--- config.mk ---
export PLATFORM = ihp-sg13g2
export DESIGN_NAME = framebuffer_writer
export DESIGN_NICKNAME = d
export VERILOG_FILES = /design/src/rtl/framebuffer_writer_pkg.sv /design/src/rtl/framebuffer_writer_fifo.sv /design/src/rtl/framebuffer_writer.sv
export SDC_FILE = /design/constraint.sdc
export NUM_CORES = 1
export LEC_CHECK = 0
export ABC_CLOCK_PERIOD_IN_PS = 4500
export BUFFER_PORTS_ARGS = -buffer_cell sg13g2_buf_2
export CAP_MARGIN = 0
export CORE_MARGIN = 20
export CORE_UTILIZATION = 60
export DETAILED_ROUTE_END_ITERATION = 10
export PLACE_DENSITY = 0.82
export SYNTH_ARGS = -nofsm -noshare
export SYNTH_HDL_FRONTEND = slang
export SYNTH_HIERARCHICAL = 1
export SYNTH_SLANG_ARGS = --single-unit
--- constraint.sdc ---
create_clock -name clk -period 4.5 [get_ports clk]
set_input_delay 0.675 -clock clk [delete_from_list [all_inputs] [get_ports clk]]
set_output_delay 0.675 -clock clk [all_outputs]
set_load 0.01 [all_outputs]
--- src/rtl/framebuffer_writer_pkg.sv ---
// Shared types and constants for the framebuffer writer: screen geometry,
// framebuffer write record and the buffer-swap state encoding.
package framebuffer_writer_pkg;

  localparam int FB_SCREEN_WIDTH  = 320;
  localparam int FB_SCREEN_HEIGHT = 180;
  localparam int FB_ADDR_WIDTH    = 17;
  localparam int FB_PIXELS        = FB_SCREEN_WIDTH * FB_SCREEN_HEIGHT;

  typedef logic [8:0] ScreenX;
  typedef logic [7:0] ScreenY;

  typedef struct packed {
    logic [FB_ADDR_WIDTH-1:0] addr;
    logic [15:0]              data;
  } FbWrite;

  typedef enum logic [2:0] {
    RENDER      = 3'd0,
    DRAIN       = 3'd1,
    WAIT_VBLANK = 3'd2,
    SWAP        = 3'd3,
    CLEAR       = 3'd4
  } fbwr_state;

endpackage

--- src/rtl/framebuffer_writer_fifo.sv ---
// pixel_fifo: small synchronous FIFO of framebuffer writes with full/empty
// flags; a pop frees its slot for a push in the same cycle.
module pixel_fifo
  import framebuffer_writer_pkg::*;
#(
  parameter int DEPTH = 8
) (
  input  logic   clk,
  input  logic   rst,
  input  logic   push_i,
  input  FbWrite push_data_i,
  input  logic   pop_i,
  output FbWrite head_o,
  output logic   full_o,
  output logic   empty_o
);

  localparam int PW = $clog2(DEPTH);

  FbWrite          mem_q [DEPTH];
  logic [PW-1:0]   wr_ptr_q;
  logic [PW-1:0]   rd_ptr_q;
  logic [PW:0]     count_q;
  logic            do_pop;
  logic            do_push;

  assign empty_o = (count_q == '0);
  assign full_o  = (count_q == (PW+1)'(DEPTH));
  assign do_pop  = pop_i && !empty_o;
  assign do_push = push_i && (!full_o || do_pop);
  assign head_o  = mem_q[rd_ptr_q];

  genvar gi;
  generate
    for (gi = 0; gi < DEPTH; gi++) begin : g_entry
      always_ff @(posedge clk) begin
        if (do_push && (wr_ptr_q == PW'(gi))) begin
          mem_q[gi] <= push_data_i;
        end
      end
    end
  endgenerate

  // Depth is a power of two, so the pointers wrap naturally.
  always_ff @(posedge clk) begin
    if (rst) begin
      wr_ptr_q <= '0;
      rd_ptr_q <= '0;
      count_q  <= '0;
    end else begin
      if (do_push) wr_ptr_q <= wr_ptr_q + 1'b1;
      if (do_pop)  rd_ptr_q <= rd_ptr_q + 1'b1;
      count_q <= count_q + {{PW{1'b0}}, do_push} - {{PW{1'b0}}, do_pop};
    end
  end

endmodule

--- src/rtl/framebuffer_writer.sv ---
// Writes the renderer's pixel stream into a double-buffered framebuffer and
// swaps buffers on vblank. Define FRAMEBUFFER_CLEAR_ON_SWAP_EN to zero the new back buffer after each swap.
module framebuffer_writer
  import framebuffer_writer_pkg::*;
#(
  parameter int SCREEN_WIDTH  = FB_SCREEN_WIDTH,
  parameter int SCREEN_HEIGHT = FB_SCREEN_HEIGHT,
  parameter int FIFO_DEPTH    = 8,
  parameter int ADDR_WIDTH    = FB_ADDR_WIDTH
) (
  input  logic                  clk,
  input  logic                  rst,
  input  logic                  pixel_valid_in,
  input  ScreenX                pixel_x_in,
  input  ScreenY                pixel_y_in,
  input  logic [15:0]           pixel_value_in,
  input  logic                  render_busy,
  input  logic                  vblank,
  input  logic                  fb_ready,
  output logic                  fb_we,
  output logic [ADDR_WIDTH-1:0] fb_addr,
  output logic [15:0]           fb_data,
  output logic                  front_buf,
  output logic                  frame_swapped,
  output logic                  overflow
);

  localparam int PIXELS = SCREEN_WIDTH * SCREEN_HEIGHT;

  fbwr_state state_q, state_d;
  logic      busy_prev_q;
  logic      front_buf_q;
  logic      frame_swapped_q;
  logic      overflow_q;
  logic      stage_valid_q;
  FbWrite    stage_q;

  logic                  busy_fall;
  logic                  busy_rise;
  logic                  in_range;
  logic [ADDR_WIDTH-1:0] buf_base;
  logic [ADDR_WIDTH-1:0] pix_addr;
  FbWrite                fifo_head;
  logic                  fifo_full;
  logic                  fifo_empty;
  logic                  pop;

  assign busy_fall = busy_prev_q && !render_busy;
  assign busy_rise = !busy_prev_q && render_busy;

  // The back buffer is always the one the display is not reading.
  assign buf_base = front_buf_q ? '0 : ADDR_WIDTH'(PIXELS);
  assign in_range = pixel_valid_in
                 && (int'(pixel_x_in) < SCREEN_WIDTH)
                 && (int'(pixel_y_in) < SCREEN_HEIGHT);
  assign pix_addr = ADDR_WIDTH'(pixel_y_in) * ADDR_WIDTH'(SCREEN_WIDTH)
                  + ADDR_WIDTH'(pixel_x_in) + buf_base;

  always_ff @(posedge clk) begin
    if (rst) begin
      stage_valid_q <= 1'b0;
      stage_q       <= '0;
    end else begin
      stage_valid_q <= in_range;
      if (in_range) begin
        stage_q.addr <= FB_ADDR_WIDTH'(pix_addr);
        stage_q.data <= pixel_value_in;
      end
    end
  end

  pixel_fifo #(
    .DEPTH(FIFO_DEPTH)
  ) u_fifo (
    .clk        (clk),
    .rst        (rst),
    .push_i     (stage_valid_q),
    .push_data_i(stage_q),
    .pop_i      (fb_ready),
    .head_o     (fifo_head),
    .full_o     (fifo_full),
    .empty_o    (fifo_empty)
  );

  assign pop = fb_ready && !fifo_empty;

`ifdef FRAMEBUFFER_CLEAR_ON_SWAP_EN
  logic [ADDR_WIDTH-1:0] clear_cnt_q;
  logic                  clear_pending_q;
  logic                  clear_we;
  logic                  clear_last;

  // Queued pixels always pre-empt the background clear.
  assign clear_we   = (state_q == CLEAR) && fb_ready && fifo_empty;
  assign clear_last = (clear_cnt_q == ADDR_WIDTH'(PIXELS - 1));

  always_ff @(posedge clk) begin
    if (rst) begin
      clear_cnt_q     <= '0;
      clear_pending_q <= 1'b0;
    end else begin
      if (state_q == SWAP) clear_cnt_q <= '0;
      else if (clear_we)   clear_cnt_q <= clear_cnt_q + 1'b1;
      clear_pending_q <= (state_q == CLEAR) && (clear_pending_q || busy_fall);
    end
  end
`endif

  always_comb begin
    fb_we   = 1'b0;
    fb_addr = '0;
    fb_data = '0;
    if (pop) begin
      fb_we   = 1'b1;
      fb_addr = ADDR_WIDTH'(fifo_head.addr);
      fb_data = fifo_head.data;
    end
`ifdef FRAMEBUFFER_CLEAR_ON_SWAP_EN
    else if (clear_we) begin
      fb_we   = 1'b1;
      fb_addr = clear_cnt_q + buf_base;
    end
`endif
  end

  always_comb begin
    state_d = state_q;
    case (state_q)
      RENDER: begin
        if (busy_fall) state_d = DRAIN;
      end
      DRAIN: begin
        if (busy_rise)                         state_d = RENDER;
        else if (fifo_empty && !stage_valid_q) state_d = WAIT_VBLANK;
      end
      WAIT_VBLANK: begin
        if (busy_rise)   state_d = RENDER;
        else if (vblank) state_d = SWAP;
      end
      SWAP: begin
`ifdef FRAMEBUFFER_CLEAR_ON_SWAP_EN
        state_d = CLEAR;
`else
        state_d = RENDER;
`endif
      end
`ifdef FRAMEBUFFER_CLEAR_ON_SWAP_EN
      CLEAR: begin
        if (clear_we && clear_last) begin
          state_d = (clear_pending_q || busy_fall) ? DRAIN : RENDER;
        end
      end
`endif
      default: state_d = RENDER;
    endcase
  end

  always_ff @(posedge clk) begin
    if (rst) begin
      state_q         <= RENDER;
      busy_prev_q     <= 1'b0;
      front_buf_q     <= 1'b0;
      frame_swapped_q <= 1'b0;
      overflow_q      <= 1'b0;
    end else begin
      state_q         <= state_d;
      busy_prev_q     <= render_busy;
      frame_swapped_q <= (state_q == SWAP);
      if (state_q == SWAP) front_buf_q <= ~front_buf_q;
      if (stage_valid_q && fifo_full && !pop) overflow_q <= 1'b1;
    end
  end

  assign front_buf     = front_buf_q;
  assign frame_swapped = frame_swapped_q;
  assign overflow      = overflow_q;

endmodule

==> results of run 1 <==
## cells in the final DEF, fill, tap and decap left out, types with 27 or more instances in the layout
master and count:
a21oi_1 49, and2_1 41, buf_1 124, buf_16 40, buf_2 75, dfrbpq_1 317
mux2_1 278, mux2_2 27, mux4_1 66, nand2_1 68, nor2_1 31, o21ai_1 27
tiehi 317
## cell usage after synthesis (2+ instances only)
master and instances:
dfrbpq_1 317, mux2_1 278, nand2_1 68, mux4_1 66, a21oi_1 49, and2_1 41, buf_1 41, buf_4 38
nor2_1 31, mux2_2 27, o21ai_1 27, buf_8 22, inv_1 17, nand3_1 15, buf_16 14, nor3_1 14
xnor2_1 13, xor2_1 11, nor2b_1 10, a21o_1 7, a22oi_1 7, buf_2 7, a221oi_1 6, nand2b_1 6
nand4_1 5, nor3_2 3, or2_1 3, or3_1 3, or3_2 3, or4_1 3, and3_1 2, nand3b_1 2
nor4_1 2, tiehi 2
## cell families after synthesis
group           after synthesis
flops                       317
buf+inv                     140
compound gates               97
other cells                   2
mux                         371
xor+xnor                     24
simple gates                214
## power by group
group	internal (uW)	switching [uW]	total (uW)
Clock	1450	787	2240
Sequential	3930	30.1	3960
Combinational	151	172	323
Total	5530	989	6520
## sequential cells by signal (all words and copies together) (netlist names), named ones only
name and count:
front_buf 1, busy_prev_q 1, overflow 1, u_fifo/mem_q 264, stage_valid_q 1, stage_q 33, u_fifo/rd_ptr_q 3, u_fifo/wr_ptr_q 3
state_q 2, frame_swapped 1, u_fifo/count_q 4
## metrics by stage
step | cell area (um^2) | utilization (%) | std cells | worst slack (ps)
final | 32800 | 69.5 | 1607 | 1750
after detailed placement | 30800 | 65.1 | 1557 | 1930
after floorplan | 31300 | - | 1480 | 2580
after global routing | 32800 | 69.5 | 1607 | 1620
after global placement | 30800 | 65.1 | 1557 | 1990
after CTS | 32800 | 69.5 | 1607 | 1730
## worst max-delay path, stage by stage (launching register included)
cell	delay [ps]
dfrbpq_1	260
buf_1	310
buf_1	290
buf_1	320
mux4_1	310
mux2_1	120
and2_1	70
buf_2	80
## area by class of cell
class	instances	area (um^2)
Tie cell	317	2300
Multi-Input combinational cell	706	11300
Clock buffer	50	2050
Inverter	18	99.8
Sequential cell	317	15500
Fill cell	1968	14400
Timing Repair Buffer	199	1580
## per-layer routing
layer | GRT usage [%] | vias up | part of all wire [%]
Metal4 | 0.0127 | 3 | 1.4
Metal3 | 14.0 | 147 | 43
Metal5 | 0 | - | 0.021
Metal2 | 23.4 | 4434 | 56
Metal1 | - | 5034 | -
## path summary, 6_finish.rpt
check	start	to	slack (ps)	cells after the start
worst min register to register	overflow	overflow	290	2
worst min-delay path	overflow	overflow	290	2
worst max-delay path	flop	fb_data[13]	1750	7
worst max register to register	u_fifo/count_q[1]	u_fifo/mem_q[2][29]	2200	6
==> impl_metrics.env, run 1 <==
export IMPL_ys_types=39
export IMPL_worst_slew_pin_slew_ps=1080
export IMPL_drtIter0Drc=444
export IMPL_io_pins=76
export IMPL_rsz0062_at_grt="no"
export IMPL_max_freq_mhz=364
export IMPL_synthFlopType="dfrbpq_1"
export IMPL_post_synth_top_area_cell="dfrbpq_1"
export IMPL_core_area_um2=47300
export IMPL_die_h_um=260
export IMPL_grt_pass1_vias=10300
export IMPL_startpoint_type="flop"
export IMPL_dieArea_um2=67500
export IMPL_cp_arrival_ps=2070
export IMPL_synth_simple_area_share_pct=6.46
export IMPL_min_period_ps=2750
export IMPL_hold_viol_final=0
export IMPL_gr_total_overflow=0
export IMPL_synthTopCellsByArea="dfrbpq_1 54%, mux2_1 17%, mux4_1 8.7%"
export IMPL_wl_mm=47.4
export IMPL_ir_worst_vdd_uv=2140
export IMPL_path_clk_slew_ps=30
export IMPL_io_buffers=75
export IMPL_drive_gt1_share_pct=10.1
export IMPL_syn_avg_cell_area_um2=24.9
export IMPL_synth_compound_area_share_pct=3.30
export IMPL_slew_viol_final=0
export IMPL_cts_root_buf="buf_8"
export IMPL_hp_class="reg2reg"
export IMPL_metal2Wirelength_mm=26.5
export IMPL_die_w_um=260
export IMPL_worstPathMaxFanout=7
export IMPL_synth_area_mux_share_pct=27.9
export IMPL_track_usage_pct=9.11
export IMPL_routedWlPerCell_um=29.5
export IMPL_cts_made_buffers=49
export IMPL_drv_fanout=0
export IMPL_cts_sinks=317
export IMPL_synth_warnings=4
export IMPL_dp_hpwl_mm=35.0
export IMPL_cts_tree="done"
export IMPL_initial_core_util_pct=61.3
export IMPL_ant_nets=0
export IMPL_tns_ps=0
export IMPL_wl_metal3_mm=20.1
export IMPL_synth_comb_area_leader="multiplexers"
export IMPL_drcViolationCount=0
export IMPL_cp_required_ps=3830
export IMPL_outcome="finished clean"
export IMPL_vias=9618
export IMPL_h_tree_depth=3
export IMPL_netlist_instances=1165
export IMPL_period_share_pct=61.1
export IMPL_drt_first_pass_iters=5
export IMPL_wl_metal4_um=685
export IMPL_antenna_found_initial=0
export IMPL_fp_row_count=57
export IMPL_gp_congestion=0.498
export IMPL_cts_max_path_buffers=3
export IMPL_ctsHoldBuffers=0
export IMPL_synth_xor_area_share_pct=1.20
export IMPL_slew_headroom_pct=56.8
export IMPL_viasPerCell=5.99
export IMPL_num_tap_cells=0
export IMPL_post_cts_setup_buffers=0
export IMPL_area_delta_synth_final_pct=13.3
export IMPL_power_density_nw_per_um2=198
export IMPL_skew_ps=6.57
export IMPL_critPathKind="reg2out"
export IMPL_power_uw=6520
export IMPL_yosysSeqAreaShare_pct=53.6
export IMPL_synth_area_um2=29000
export IMPL_clk_latency_ps=310
export IMPL_grt_pass1_wl_mm=73.3
export IMPL_ys_ff_latch=317
export IMPL_synth_top_cell_area_share_pct=53.6
export IMPL_grt_max_degree=9
export IMPL_power_leakage_uw=1.13
export IMPL_fin_worst_hold_slack_ps=287
export IMPL_crit_path_end_kind="output pin"
export IMPL_cts_resized=0
export IMPL_final_setup_viol_count=0
export IMPL_antenna_cells=0
export IMPL_fin_nets=1647
export IMPL_drv_cap=0
Power figures use the tool's default switching activity.
==> run 2: changes to the inputs <==
ABC_AREA = 1   (was unset)
ABC_CLOCK_PERIOD_IN_PS = 2690   (was 4500)
clock period = 2.69 ns   (was 4.5 ns; I/O delays follow)
==> run 2 against run 1 <==
  * Non-clock buffer count rose by 65
  * First-iteration DRC count increased by 55%
  * Critical path type unchanged
  * Global-route usage is 1.2 points higher
  * Die area is 1.7% lower
  * Core utilization rose by 3.2 points
  * Final area up 1.9%
  * Area after synthesis shrank 2.0%
  * Hold slack worse by 33 ps
  * Via count grew 28%
  * Setup slack worse by 1400 ps
==> impl_metrics.env, run 2 <==
export IMPL_cts_tree="done"
export IMPL_die_w_um=258
export IMPL_worstHoldStart="rst"
export IMPL_clk_latency_ps=310
export IMPL_synth_warnings=4
export IMPL_path_common_cell="buf_1"
export IMPL_grt_max_degree=9
export IMPL_clkPwrFrac_pct=30.7
export IMPL_ys_top_cells_by_count="317 x dfrbpq_1, 271 x o21ai_1, 229 x nand2_1, 191 x inv_1, 147 x a21oi_1"
export IMPL_outcome="finished clean"
export IMPL_fill_cells=1962
export IMPL_regArea_um2=15500
export IMPL_cp_required_ps=2290
export IMPL_synth_top_cell_area_share_pct=54.7
export IMPL_placed_area_um2=31400
export IMPL_power_leakage_uw=0.999
export IMPL_ys_types=31
export IMPL_viasPerCell=5.68
export IMPL_syn_avg_cell_area_um2=16.8
export IMPL_num_tap_cells=0
export IMPL_slew_headroom_pct=71.6
export IMPL_cp_slowest_cell="dfrbpq_1"
export IMPL_cp_slowest_stage_delay_ps=260
export IMPL_path_clk_slew_ps=30
export IMPL_core_area_um2=46000
export IMPL_switching_share_pct=19.7
export IMPL_post_cts_setup_buffers=0
export IMPL_worst_path_stages=11
export IMPL_synthTopCellsByArea="dfrbpq_1 55%, o21ai_1 8.7%, mux2_1 8.4%"
export IMPL_startpoint_type="flop"
export IMPL_largest_reg_flops=264
export IMPL_max_flop_register="u_fifo/mem_q"
export IMPL_ys_ff_latch=317
export IMPL_dieArea_um2=66400
export IMPL_min_period_ps=2370
export IMPL_drcViolationCount=0
export IMPL_worstPathMaxFanout=8
export IMPL_grt_pass1_wl_mm=81.9
export IMPL_routedWlPerCell_um=23.8
export IMPL_hp_class="in2reg"
export IMPL_worstPathCellList="buf_1, buf_1, buf_1, buf_1, buf_1, nand2_1, o21ai_1, a21oi_1, a22oi_1, nor2b_1, buf_2"
export IMPL_cts_resized=0
export IMPL_yosysSeqAreaShare_pct=54.7
export IMPL_drv_cap=0
export IMPL_reg2reg_from="u_fifo/count_q[2]"
export IMPL_dp_hpwl_mm=38.5
export IMPL_skew_ps=7.67
export IMPL_period_share_pct=88.3
export IMPL_slew_viol_final=0
export IMPL_fin_worst_hold_slack_ps=254
export IMPL_io_buffers=75
export IMPL_crit_path_end_kind="output pin"
export IMPL_cts_root_buf="buf_8"
export IMPL_share_seq_of_total_power_pct=55.8
export IMPL_hold_end="state_q[1]"
export IMPL_ant_nets=0
export IMPL_h_tree_depth=3
export IMPL_synthMostInstantiatedCell="dfrbpq_1"
export IMPL_max_freq_mhz=421
export IMPL_final_setup_viol_count=0
export IMPL_drv_fanout=0
export IMPL_instances_no_fill=2176
export IMPL_antenna_found_initial=0
export IMPL_tns_ps=0
export IMPL_multi_input_area_um2=10500
export IMPL_dp_cells=2126
export IMPL_vias=12400
export IMPL_regToRegEndpoint="u_fifo/mem_q[5][5]"
export IMPL_synth_area_um2=28400
export IMPL_gp_congestion=0.509
export IMPL_power_density_nw_per_um2=364
export IMPL_cts_max_path_buffers=3
export IMPL_io_pins=76
export IMPL_die_h_um=258
export IMPL_reg2reg_depth=8
export IMPL_hold_viol_final=0
export IMPL_fin_nets=2216
export IMPL_ctsHoldBuffers=0
export IMPL_p_comb_share_pct=13.4
export IMPL_cts_made_buffers=49
export IMPL_wl_mm=51.8
export IMPL_r2r_setup_slack_ps=840
export IMPL_synthFlopType="dfrbpq_1"
export IMPL_hold_path_cell_count=2
export IMPL_track_usage_pct=10.3
export IMPL_reg_top3="u_fifo/mem_q x264, stage_q x33, u_fifo/count_q x4"
export IMPL_antenna_cells=0
export IMPL_power_uw=12200
export IMPL_gr_total_overflow=0
export IMPL_cts_sinks=317
export IMPL_crit_buf_inv=6
export IMPL_drt_first_pass_iters=5
export IMPL_final_cell_mix="317 x dfrbpq_1, 317 x tiehi, 271 x o21ai_1"
export IMPL_critPathKind="reg2out"
export IMPL_cpLargestDelayFamily="buffers and inverters"
export IMPL_cp_arrival_ps=1970
export IMPL_drtIter0Drc=689
export IMPL_initial_core_util_pct=61.7
export IMPL_ir_worst_vdd_uv=51800
export IMPL_final_area_um2=33500
export IMPL_netlist_instances=1693
export IMPL_post_synth_top_area_cell="dfrbpq_1"
export IMPL_worst_slew_pin_slew_ps=713
export IMPL_switchingPower_uw=2400
export IMPL_area_delta_synth_final_pct=17.7
export IMPL_rsz0062_at_grt="no"
export IMPL_fp_row_count=56
export IMPL_grt_pass1_vias=12400
export IMPL_drive_gt1_share_pct=7.22
export IMPL_internal_power_uw=9780
run 2: cell types whose count changed after synthesis, moves of 27 or more:
cell	delta
a21oi_1	+98
a22oi_1	+59
and2_1	-40
buf_1	+65
buf_4	-29
inv_1	+174
mux2_1	-146
mux2_2	-27
mux4_1	-66
nand2_1	+161
nand2b_1	+35
o21ai_1	+244
run 2: final cells by class:
| type | instances | area share, % |
|---|---|---|
| timing repair buffer | 264 | 6.16 |
| sequential | 317 | 46.4 |
| inverter | 193 | 3.15 |
| clock buffer | 50 | 6.13 |
| multi-input combinational | 1035 | 31.3 |
| tie | 317 | 6.88 |
run 2: power by group through the flow:
stage | clock network, uW | logic [uW] | registers [uW]
after global routing | 3920 | 1820 | 6830
after floorplan | 0 | 1160 | 6800
after global placement | 0 | 1550 | 6830
final | 3740 | 1630 | 6800
after detailed placement | 0 | 1600 | 6850
after CTS | 3760 | 1630 | 6800
run 2: routing by layer:
layer / routed length (um) / vias to the layer above / global-route usage, %
Metal5: 0 / - / 0
Metal1: - / 6486 / -
Metal3: 22200 / 344 / 16.0
Metal4: 1890 / 0 / 0.112
Metal2: 27700 / 5526 / 26.2
run 2: through the flow:
step                      util, %  setup slack [ps]
after floorplan                 -              1040
after global placement       68.2               716
after detailed placement     68.2               656
after CTS                    72.7               300
after global routing         72.7               103
final                        72.7               316
run 2: kinds of logic (layout without fill, tap and decap cells):
logic type      Yosys count  count (layout)  share of synthesized area (%)
compound gates          486             486                           16.0
flops                   317             317                           54.7
buf+inv                 339             507                           8.48
xor+xnor                 24              24                           1.23
mux                     132             132                           8.43
simple gates            393             393                           11.2
other cells               2             317                         0.0511
run 2: worst register-to-register path, delay by kind of cell (launching register included):
kind,cells,stage delay (ps)
flops,1,250
buf+inv,2,400
simple gates,5,870
mux,1,210
run 2: worst max-delay path by stage:
stage | end | slack (ps) | start
2_1_floorplan | stage_q[32] | 1040 | pixel_y_in[0]
3_5_place_dp | fb_addr[1] | 660 | flop
3_3_place_gp | fb_addr[1] | 720 | flop
6_report | fb_addr[1] | 320 | flop
5_1_grt | fb_addr[1] | 100 | flop
4_1_cts | fb_addr[1] | 300 | flop
==> run 3: changes to the inputs <==
PLACE_DENSITY = 0.83   (was 0.82)
SYNTH_HIERARCHICAL = unset   (was 1)
==> run 3 against run 2 <==
  * Total power down 3.1%
  * Final cell count is 2.4% higher
  * Hold slack gained 14 ps
  * Critical path depth down 3
  * Routed wire length increased by 0.10%
  * Fmax up 5.4%
  * Count of clock-buffer cells in the layout unchanged
  * Sequential power grew 0.6%
  * Largest cell class unchanged
  * Largest power group unchanged
==> impl_metrics.env, run 3 <==
export IMPL_critPathKind="reg2out"
export IMPL_final_setup_viol_count=0
export IMPL_instances_no_fill=2228
export IMPL_cts_root_buf="buf_8"
export IMPL_switchingPower_uw=2210
export IMPL_max_freq_mhz=444
export IMPL_synthTopCellsByArea="dfrbpq_1 57%, o21ai_1 14%, nand2_1 7.9%"
export IMPL_cts_resized=0
export IMPL_fp_row_count=55
export IMPL_cts_sinks=317
export IMPL_largest_reg_flops=264
export IMPL_slew_headroom_pct=87.5
export IMPL_post_synth_top_area_cell="dfrbpq_1"
export IMPL_ir_worst_vdd_uv=6850
export IMPL_power_leakage_uw=0.904
export IMPL_ys_top_cells_by_count="435 x o21ai_1, 317 x dfrbpq_1, 299 x nand2_1, 153 x a21oi_1, 127 x inv_1"
export IMPL_min_period_ps=2250
export IMPL_netlist_instances=1700
export IMPL_max_flop_register="u_fifo.mem_q"
export IMPL_ant_nets=0
export IMPL_dp_cells=2178
export IMPL_synth_area_um2=27400
export IMPL_finalWorstSetupSlack_ps=438
export IMPL_viasPerCell=5.80
export IMPL_drv_cap=0
export IMPL_track_usage_pct=10.5
export IMPL_fill_cells=1923
export IMPL_cp_arrival_ps=1850
export IMPL_cts_made_buffers=49
export IMPL_synth_top_cell_area_share_pct=56.7
export IMPL_final_cell_mix="435 x o21ai_1, 317 x dfrbpq_1, 317 x tiehi"
export IMPL_p_comb_share_pct=10.5
export IMPL_tns_ps=0
export IMPL_reg2reg_from="u_fifo.count_q[2]"
export IMPL_drt_first_pass_iters=5
export IMPL_die_h_um=254
export IMPL_initial_core_util_pct=61.8
export IMPL_hp_class="in2reg"
export IMPL_period_share_pct=83.7
export IMPL_post_cts_setup_buffers=0
export IMPL_grt_max_degree=9
export IMPL_area_delta_synth_final_pct=20.5
export IMPL_num_tap_cells=0
export IMPL_outcome="finished clean"
export IMPL_dp_hpwl_mm=39.2
export IMPL_cts_max_path_buffers=3
export IMPL_path_clk_slew_ps=30
export IMPL_grt_pass1_wl_mm=83.1
export IMPL_share_seq_of_total_power_pct=57.9
export IMPL_gp_congestion=0.510
export IMPL_dieArea_um2=64300
export IMPL_wl_mm=51.9
export IMPL_die_w_um=254
export IMPL_slew_viol_final=0
export IMPL_ys_types=29
export IMPL_h_tree_depth=3
export IMPL_synthFlopType="dfrbpq_1"
export IMPL_skew_ps=8.50
export IMPL_gr_total_overflow=0
export IMPL_drv_fanout=0
export IMPL_rsz0062_at_grt="no"
export IMPL_vias=12900
export IMPL_core_area_um2=44300
export IMPL_crit_path_end_kind="output pin"
export IMPL_hold_viol_final=0
export IMPL_fin_nets=2268
export IMPL_drtIter0Drc=779
export IMPL_synthMostInstantiatedCell="o21ai_1"
export IMPL_wl_metal3_mm=21.0
export IMPL_drive_gt1_share_pct=6.96
export IMPL_clk_latency_ps=300
export IMPL_ctsHoldBuffers=0
export IMPL_ys_ff_latch=317
export IMPL_internal_power_uw=9600
export IMPL_switching_share_pct=18.7
export IMPL_startpoint_type="flop"
export IMPL_regArea_um2=15500
export IMPL_drcViolationCount=0
export IMPL_syn_avg_cell_area_um2=16.1
export IMPL_cts_tree="done"
export IMPL_antenna_found_initial=0
export IMPL_routedWlPerCell_um=23.3
export IMPL_metal2Wirelength_mm=28.8
export IMPL_clkPwrFrac_pct=31.6
export IMPL_multi_input_area_um2=10200
export IMPL_cp_required_ps=2290
export IMPL_io_pins=76
export IMPL_power_density_nw_per_um2=358
export IMPL_wl_metal4_mm=2.11
export IMPL_antenna_cells=0
export IMPL_synth_warnings=1
export IMPL_worstPathMaxFanout=8
export IMPL_dp_slack_ps=677
export IMPL_yosysSeqAreaShare_pct=56.7
export IMPL_io_buffers=75
export IMPL_grt_pass1_vias=12700
export IMPL_worstHoldStart="rst"
export IMPL_reg_top3="u_fifo.mem_q x264, stage_q x33, u_fifo.count_q x4"
export IMPL_worst_slew_pin_slew_ps=314
export IMPL_final_common_cell="o21ai_1"
[run 3: cell count changes in the layout (fill, tap and decap cells not counted), moves of 6 or more]
cell / delta
a21oi_1: +6
a22oi_1: -32
buf_1: +14
inv_1: -64
mux2_1: -99
nand2_1: +70
nor2_1: +30
nor2b_1: -28
o21ai_1: +164
[run 3: path summary, 6_finish.rpt]
| check | cells past startpoint | slack (ps) | end |
|---|---|---|---|
| setup / recovery | 8 | 440 | fb_data[3] |
| hold / removal | 2 | 270 | overflow |
| setup reg to reg | 9 | 900 | u_fifo.mem_q[3][26] |
| hold reg to reg | 2 | 280 | stage_q[0] |
[run 3: metal layers]
| layer | share of wire [%] | vias to the layer above | GRT usage (%) |
|---|---|---|---|
| Metal3 | 40 | 392 | 15.4 |
| Metal2 | 56 | 5853 | 27.9 |
| Metal5 | 0 | - | 0 |
| Metal4 | 4.1 | 0 | 0.181 |
| Metal1 | - | 6688 | - |
[run 3: kinds of logic (layout without fill, tap and decap cells)]
logic type                after synthesis  after routing  share of synthesized area (%)
AOI/OAI and AO/OA                     625            625                           21.0
xor gates and xnor gates               23             23                           1.22
buffers and inverters                 249            461                           6.08
DFF                                   317            317                           56.7
muxes                                  33             33                           2.19
other                                   1            317                         0.0265
and+or+nand+nor                       452            452                           12.8
[run 3: worst max-delay path, stage by stage (launching register included)]
cell      delay, ps
dfrbpq_1        240
buf_1           180
buf_1           220
buf_1           220
buf_1           200
mux2_1          200
a22oi_1         100
a21oi_1          90
buf_2           100
[run 3: layout make-up]
class                           count  share of cell area, %
Tie cell                          317                   6.97
Timing Repair Buffer              282                   6.75
Multi-Input combinational cell   1133                   30.9
Clock buffer                       50                   6.21
Sequential cell                   317                   47.1
Inverter                          129                   2.15
[run 3: power by group through the flow]
stage          clock network, uW  registers, uW  logic, uW
3_5_place_dp                   0           6890       1210
4_1_cts                     3760           6840       1220
6_report                    3730           6840       1240
5_1_grt                     3910           6850       1380
2_1_floorplan                  0           6860        831
3_3_place_gp                   0           6880       1160
[run 3: metrics by stage]
| stage | power, uW | hold WS, ps | instance area (um^2) | util (%) |
|---|---|---|---|---|
| after floorplan | 7690 | 257 | 29700 | - |
| after global placement | 8040 | 275 | 31000 | 69.9 |
| after detailed placement | 8100 | 281 | 31000 | 69.9 |
| after CTS | 11800 | 243 | 33000 | 74.5 |
| after global routing | 12100 | 246 | 33000 | 74.5 |
| final | 11800 | 268 | 33000 | 74.5 |
